File: config.mk
export PLATFORM = ihp-sg13g2
export DESIGN_NAME = fsb_wb_master
export DESIGN_NICKNAME = d
export VERILOG_FILES = /design/src/rtl/fsb_wb_master.sv
export SDC_FILE = /design/constraint.sdc
export NUM_CORES = 1
export LEC_CHECK = 0
export BUFFER_PORTS_ARGS = -buffer_cell sg13g2_buf_2
export CORE_ASPECT_RATIO = 1.75
export CORE_UTILIZATION = 46
export CTS_CLUSTER_DIAMETER = 150
export DETAILED_ROUTE_END_ITERATION = 12
export GPL_ROUTABILITY_DRIVEN = 0
export GPL_TIMING_DRIVEN = 0
export MAX_ROUTING_LAYER = Metal4
export PLACE_DENSITY_LB_ADDON = 0.2
export RECOVER_POWER = 100
export SLEW_MARGIN = 20
export SYNTH_ARGS = -nofsm -noshare
export SYNTH_HDL_FRONTEND = slang
export SYNTH_SLANG_ARGS = --single-unit
export TNS_END_PERCENT = 30
File: constraint.sdc
create_clock -name clki -period 1.2 [get_ports clki]
set_input_delay 0.24 -clock clki [delete_from_list [all_inputs] [get_ports clki]]
set_output_delay 0.24 -clock clki [all_outputs]
set_load 0.03 [all_outputs]
File: src/rtl/fsb_wb_master.sv
// fsb_wb_master: turns single CPU load/store requests into 8-bit Wishbone
// classic cycles. Per-transaction mode select: ACK-terminated with timeout,
// or fixed wait-count with ACK ignored. All outputs are registered.
//
// state    | meaning
// ---------+---------------------------------------------------------------
// ST_IDLE  | ready for a request; latch request, mode and wait count
// ST_SYNC  | CYC/STB high, wait for ACK or timeout
// ST_ASYNC | CYC/STB high for W+1 cycles, ACK ignored, data on last cycle
// ST_DONE  | one-cycle rsp_valid pulse, bus idle, not ready
module fsb_wb_master #(
  parameter int AW      = 16,
  parameter int TIMEOUT = 255
) (
  input  logic          clki,
  input  logic          sys_rst,
  input  logic          req_valid,
  output logic          req_ready,
  input  logic          req_we,
  input  logic [AW-1:0] req_adr,
  input  logic [7:0]    req_dat,
  output logic          rsp_valid,
  output logic [7:0]    rsp_dat,
  output logic          rsp_err,
  input  logic          SYNC_MODE,
  input  logic [6:0]    ASYNC_WAITCYCLE,
  output logic [AW-1:0] WB_ADRo,
  output logic [7:0]    WB_DATo,
  input  logic [7:0]    WB_DATi,
  output logic          WB_WEo,
  output logic          WB_CYCo,
  output logic          WB_STBo,
  input  logic          WB_ACKi
);

  typedef enum logic [1:0] {
    ST_IDLE  = 2'd0,
    ST_SYNC  = 2'd1,
    ST_ASYNC = 2'd2,
    ST_DONE  = 2'd3
  } state_t;

  // Timeout is a down-counter loaded with TIMEOUT-1; reaching zero without
  // ACK means STB has been high for exactly TIMEOUT cycles.
  localparam logic [7:0] TO_LOAD = 8'(TIMEOUT - 1);

  state_t        state_q;
  logic [7:0]    cnt_q;
  logic          ready_q;
  logic          rsp_valid_q;
  logic [7:0]    rsp_dat_q;
  logic          rsp_err_q;
  logic          cyc_q;
  logic          we_q;
  logic [AW-1:0] adr_q;
  logic [7:0]    dato_q;

  assign req_ready = ready_q;
  assign rsp_valid = rsp_valid_q;
  assign rsp_dat   = rsp_dat_q;
  assign rsp_err   = rsp_err_q;
  assign WB_ADRo   = adr_q;
  assign WB_DATo   = dato_q;
  assign WB_WEo    = we_q;
  // CYC and STB share one register so they can never diverge.
  assign WB_CYCo   = cyc_q;
  assign WB_STBo   = cyc_q;

  // Sequencer: request latch, bus cycle timing and response generation.
  always_ff @(posedge clki or posedge sys_rst) begin
    if (sys_rst) begin
      state_q     <= ST_IDLE;
      cnt_q       <= 8'd0;
      ready_q     <= 1'b0;
      rsp_valid_q <= 1'b0;
      rsp_dat_q   <= 8'h00;
      rsp_err_q   <= 1'b0;
      cyc_q       <= 1'b0;
      we_q        <= 1'b0;
      adr_q       <= '0;
      dato_q      <= 8'h00;
    end else begin
      rsp_valid_q <= 1'b0;
      case (state_q)
        ST_IDLE: begin
          ready_q <= 1'b1;
          if (req_valid && ready_q) begin
            ready_q <= 1'b0;
            cyc_q   <= 1'b1;
            we_q    <= req_we;
            adr_q   <= req_adr;
            dato_q  <= req_we ? req_dat : 8'h00;
            if (SYNC_MODE) begin
              state_q <= ST_SYNC;
              cnt_q   <= TO_LOAD;
            end else begin
              state_q <= ST_ASYNC;
              cnt_q   <= {1'b0, ASYNC_WAITCYCLE};
            end
          end
        end
        ST_SYNC: begin
          // ACK is checked first so it wins over a simultaneous timeout.
          if (WB_ACKi) begin
            cyc_q       <= 1'b0;
            rsp_valid_q <= 1'b1;
            rsp_err_q   <= 1'b0;
            rsp_dat_q   <= we_q ? 8'h00 : WB_DATi;
            state_q     <= ST_DONE;
          end else if (cnt_q == 8'd0) begin
            cyc_q       <= 1'b0;
            rsp_valid_q <= 1'b1;
            rsp_err_q   <= 1'b1;
            rsp_dat_q   <= we_q ? 8'h00 : 8'hFF;
            state_q     <= ST_DONE;
          end else begin
            cnt_q <= cnt_q - 8'd1;
          end
        end
        ST_ASYNC: begin
          if (cnt_q == 8'd0) begin
            cyc_q       <= 1'b0;
            rsp_valid_q <= 1'b1;
            rsp_err_q   <= 1'b0;
            rsp_dat_q   <= we_q ? 8'h00 : WB_DATi;
            state_q     <= ST_DONE;
          end else begin
            cnt_q <= cnt_q - 8'd1;
          end
        end
        ST_DONE: begin
          ready_q <= 1'b1;
          state_q <= ST_IDLE;
        end
        default: begin
          cyc_q   <= 1'b0;
          state_q <= ST_IDLE;
        end
      endcase
    end
  end

endmodule

==> results of run 1 <==
==> metal layers <==
| layer | vias to the layer above | GRT usage |
|---|---|---|
| Metal1 | 1004 | - |
| Metal3 | 44 | 0.105 |
| Metal4 | 0 | 0.00119 |
| Metal5 | - | - |
| Metal2 | 858 | 0.198 |
==> flip-flops by register name, indices dropped and copies added (netlist names) <==
name	cells
WB_ADRo	16
rsp_dat	8
cnt_q	8
state_q	2
req_ready	1
WB_CYCo	1
rsp_valid	1
WB_WEo	1
WB_DATo	8
rsp_err	1
==> critical path, cell delays in order, from the launching register on <==
cell	delay (ns)
dfrbpq_2	0.20
nor4_2	0.16
buf_1	0.10
nand3b_1	0.12
buf_1	0.10
a21oi_2	0.11
buf_8	0.11
mux2_1	0.16
==> power breakdown <==
part | switching (mW) | internal (mW)
Clock | 0.339 | 0.278
Sequential | 0.275 | 3.15
Combinational | 1.43 | 1.06
Total | 2.05 | 4.48
==> cells by family (layout without fill, tap and decap cells) <==
group / count (synthesis) / in the layout / synth area share
AOI/OAI and AO/OA: 53 / 53 / 0.124
xor gates and xnor gates: 2 / 2 / 0.00732
buffers and inverters: 30 / 161 / 0.0581
DFF: 47 / 47 / 0.581
muxes: 27 / 27 / 0.124
and+or+nand+nor: 48 / 48 / 0.106
==> synthesized netlist by cell type, drive strengths merged (2+ instances only) <==
library cell,number
mux2,27
nor2,10
nand3,2
or2,3
nor3,4
a22oi,5
buf,12
dfrbpq,47
o21ai,26
inv,18
a21oi,21
nor2b,2
nand2,22
==> path summary, 6_finish.rpt <==
kind / startpoint / end / slack [ns] / cells past startpoint
worst max-delay path: cnt_q[4] / rsp_dat[4] / 0.02 / 7
worst min-delay path: req_dat[5] / WB_DATo[5] / 0.18 / 3
worst max register to register: cnt_q[4] / rsp_dat[4] / 0.02 / 7
worst min register to register: WB_DATo[6] / WB_DATo[6] / 0.29 / 2
max in group asynchronous: sys_rst / WB_DATo[2] / 0.30 / 5
min in group asynchronous: sys_rst / cnt_q[2] / 0.36 / 3
==> area by class of cell <==
class,count,area share
Timing Repair Buffer,123,0.209
Multi-Input combinational cell,130,0.279
Sequential cell,47,0.445
Clock inverter,1,0.00105
Buffer,10,0.0220
Clock buffer,9,0.0252
Inverter,18,0.0189
==> through the flow <==
step | util | power [mW]
3_5_place_dp | 0.574 | 5.78
5_1_grt | 0.617 | 6.89
6_report | 0.617 | 6.53
2_1_floorplan | - | 4.94
4_1_cts | 0.608 | 6.52
3_3_place_gp | 0.558 | 5.69
==> repair_timing <==
| item | CTS | global route |
|---|---|---|
| endpoints found under the hold margin | 0 | 0 |
| setup endpoints to repair | 32 | 32 |
| gates resized for setup | 16 | 15 |
| pin swaps | 5 | 13 |
| setup buffers | 15 | 14 |
| gates cloned | 0 | 0 |
==> impl_metrics.yaml, run 1 <==
synth:
  yosysUniqueCellTypes: 25
  synth_area_um2: 3960
  synth_ff_type: "dfrbpq_1"
  synth_top_area_cell: "dfrbpq_1"
  ys_ff_latch: 47
  synthesis.nets: 252
  ys_top_cells_by_area: "dfrbpq_1 (58%), mux2_1 (12%), o21ai_1 (5.9%)"
  syn-instance-count: 207
  ys_seq_area_frac: 0.581
  yosys_warnings: 1
  avgSynthCellArea_um2: 19.2
  netlist.area_leader.share: 0.581
clocking:
  clk_latency_ns: 0.23
  clk_pin_slew_ns: 0.05
  htreeDepth: 3
  cts_buffers: 9
  cts_max_path_buffers: 2
  cts.sinks: 47
  cts_tree: "done"
  ctsRootBufferMaster: "buf_4"
  cts-hold-fix-buffers: 0
die:
  num_tap_cells: 0
  io_pins: 83
  fp-row-count: 32
  die_height_um: 158
  start_util: 0.471
  die_area_um2: 16600
  fp.dieW_um: 105
  core_area_um2: 8420
setup_path:
  worstSetupEndpointType: "flop"
  crit_type: "reg2reg"
  start_kind: "flop"
  path_max_fanout: 8
  required_ns: 1.32
  cp.arrival_ns: 1.30
run_status:
  status: "completed"
timing:
  final_hold_viol_count: 0
  fin_crit_sh: 0.987
  slew_headroom: 0.907
  tns_ns: 0
  setup_viol: 0
  fanout_violations: 0
  min_period_ns: 1.18
  whs_ns: 0.185
  clock_skew_ns: 0.00512
  rsz0062_at_grt: "yes"
  worstMarginPinSlew_ns: 0.233
  max_freq_ghz: 0.845
  setup_ws_ns: 0.0159
  slew_violations: 0
power:
  p_leak_nw: 230
  powerDensity_nw_per_um2: 1260
  peakVddDrop_mv: 9.71
placed_design:
  dpl_cell_area_um2: 4830
  dp.cells: 306
  dp_slack_ns: -0.207
  hpwl_mm: 6.71
  io_buffer_count: 81
final_layout:
  area_growth_pct: 31.0
  layout-drive-gt1-share: 0.231
  final_cell_mix: "buf_1 (77), buf_2 (46), dfrbpq_1 (42), mux2_1 (27), o21ai_1 (26)"
  final_common_cell: "buf_1"
  layout.cells.non_filler: 338
  antenna_cells: 0
  fin_area_um2: 5190
  nets: 384
  multi_input_area_um2: 1450
  fillers: 469
  register_area_um2: 2310
global_routing:
  grt_pass1_wl_mm: 12.7
  grt_max_degree: 9
  grt_pass1_vias: 1907
  antenna_found_initial: 0
  track_usage: 0.102
  overflow: 0
route:
  via_count: 1906
  dr.pass1.iters: 4
  wl_mm: 8.59
  top_layer: "Metal4"
  final_antenna_net_count: 0
  route.metal3.wl_mm: 3.54
  routed_via_density: 5.64
  wirelength_metal2_mm: 4.80
  avgRoutedWirePerCell_um: 25.4
  wl_metal4_um: 254
  drc_errors: 0
  drtIter0Drc: 92
flow_run:
  max_cap_violations: 0
worst_hold_path:
  hp-class: "in2reg"
Power figures use the tool's default switching activity.
==> run 2, diff against run 1 <==
Settings changed: BUFFER_PORTS_ARGS -buffer_cell sg13g2_buf_2 to -buffer_cell sg13g2_buf_1.
==> impl_metrics.yaml, run 2 (synthesis results as in run 1) <==
route:
  wl_mm: 8.29
  routed_via_density: 5.63
  avgRoutedWirePerCell_um: 25.2
  final_antenna_net_count: 0
  drc_errors: 0
  via_count: 1852
  route.metal3.wl_mm: 3.43
  wl_metal4_um: 70
  drtIter0Drc: 82
  dr.pass1.iters: 4
  wirelength_metal2_mm: 4.78
die:
  num_tap_cells: 0
  fp.dieW_um: 105
  start_util: 0.471
  io_pins: 83
  core_area_um2: 8420
  die_height_um: 158
  die_area_um2: 16600
  fp-row-count: 32
clocking:
  cts_buffers: 9
  htreeDepth: 3
  cts-hold-fix-buffers: 0
  clk_latency_ns: 0.22
  cts_max_path_buffers: 2
  clk_pin_slew_ns: 0.05
  ctsRootBufferMaster: "buf_4"
  cts.sinks: 47
  cts_tree: "done"
global_routing:
  grt_pass1_vias: 1922
  antenna_found_initial: 0
  grtUsagemetal4: 0
  track_usage: 0.0979
  grt.busiest_layer: "Metal2"
  overflow: 0
  use_metal2: 0.193
  grt_pass1_wl_mm: 12.5
  grt_max_degree: 9
  grt_util_metal3: 0.0999
setup_path:
  required_ns: 1.30
  path_max_fanout: 3
  path_buf_inv: 1
  worstSetupEndpointType: "flop"
  cp.arrival_ns: 1.27
  reg2reg_from: "cnt_q[4]"
  slowest_stage: "or4_1"
  critPathMaxStageDelay_ns: 0.23
  crit_path_cell_trace: "buf_1, or4_1, nor3_2, o21ai_1, mux2_1, a21oi_1"
  start_kind: "flop"
  crit_type: "reg2reg"
  crit_start: "cnt_q[4]"
  cp_top_family: "simple AND/OR/NAND/NOR gates"
final_layout:
  final_common_cell: "buf_1"
  fillers: 461
  final_cell_mix: "buf_1 (108), dfrbpq_1 (43), mux2_1 (27), o21ai_1 (26), nand2_1 (21)"
  nets: 375
  largest_reg_flops: 16
  layout-drive-gt1-share: 0.122
  area_growth_pct: 27.8
  antenna_cells: 0
power:
  peakVddDrop_mv: 7.44
  p_leak_nw: 238
  powerDensity_nw_per_um2: 1280
  p_total_mw: 6.47
timing:
  setup_ws_ns: 0.0337
  max_freq_ghz: 0.857
  fin_crit_sh: 0.972
  slew_violations: 0
  tns_ns: 0
  slew_headroom: 0.906
  fanout_violations: 0
  rsz0062_at_grt: "yes"
  min_period_ns: 1.17
  setup_viol: 0
  final_hold_viol_count: 0
  clock_skew_ns: 0.00287
  worstMarginPinSlew_ns: 0.236
placed_design:
  hpwl_mm: 6.69
  io_buffer_count: 81
  dp_slack_ns: -0.220
flow_run:
  max_cap_violations: 0
worst_hold_path:
  hp-class: "in2reg"
  min_from: "req_dat[4]"
run_status:
  status: "completed"
## run 2: through the flow
stage	util	hold slack (ns)	instances	area (um2)
2_1_floorplan	-	0.287	207	3970
3_5_place_dp	0.556	0.275	305	4680
4_1_cts	0.587	0.175	324	4940
6_report	0.602	0.189	329	5070
5_1_grt	0.602	0.176	329	5070
3_3_place_gp	0.541	0.271	288	4550
## run 2: area by class of cell
class	instances	area [um2]	share of cell area
timing repair buffer	112	924	0.182
sequential	47	2310	0.456
clock inverter	1	5.44	0.00107
buffer	12	138	0.0272
clock buffer	9	131	0.0258
inverter	18	98.0	0.0193
multi-input combinational	130	1460	0.288
## run 2: tightest hold or removal path, stage by stage
cell and delay (ns):
buf_1 0.05, nand2_1 0.04, o21ai_1 0.05
## run 2: final timing paths
path                            slack, ns  cells after the start    endpoint
worst max-delay path                 0.03                      6    cnt_q[0]
worst min-delay path                 0.19                      3  WB_DATo[4]
max in group asynchronous            0.27                      5  WB_DATo[1]
min in group asynchronous            0.41                      3  state_q[1]
worst max register to register       0.03                      6    cnt_q[0]
worst min register to register       0.29                      2  WB_DATo[2]
## run 2: layer usage
| metal | vias to the layer above | share of wire |
|---|---|---|
| Metal2 | 838 | 0.58 |
| Metal5 | - | 0 |
| Metal4 | 0 | 0.0084 |
| Metal3 | 24 | 0.41 |
| Metal1 | 990 | - |
## run 2: timing repair
action,in CTS,in global routing
hold endpoints to repair,0,0
setup buffers,9,7
gates cloned,0,0
pin swaps,5,14
resized for setup,20,12
endpoints found under the setup margin,32,32
## run 2: power by group
group / internal, mW / switching, mW
Sequential: 3.14 / 0.272
Clock: 0.278 / 0.322
Combinational: 1.03 / 1.42
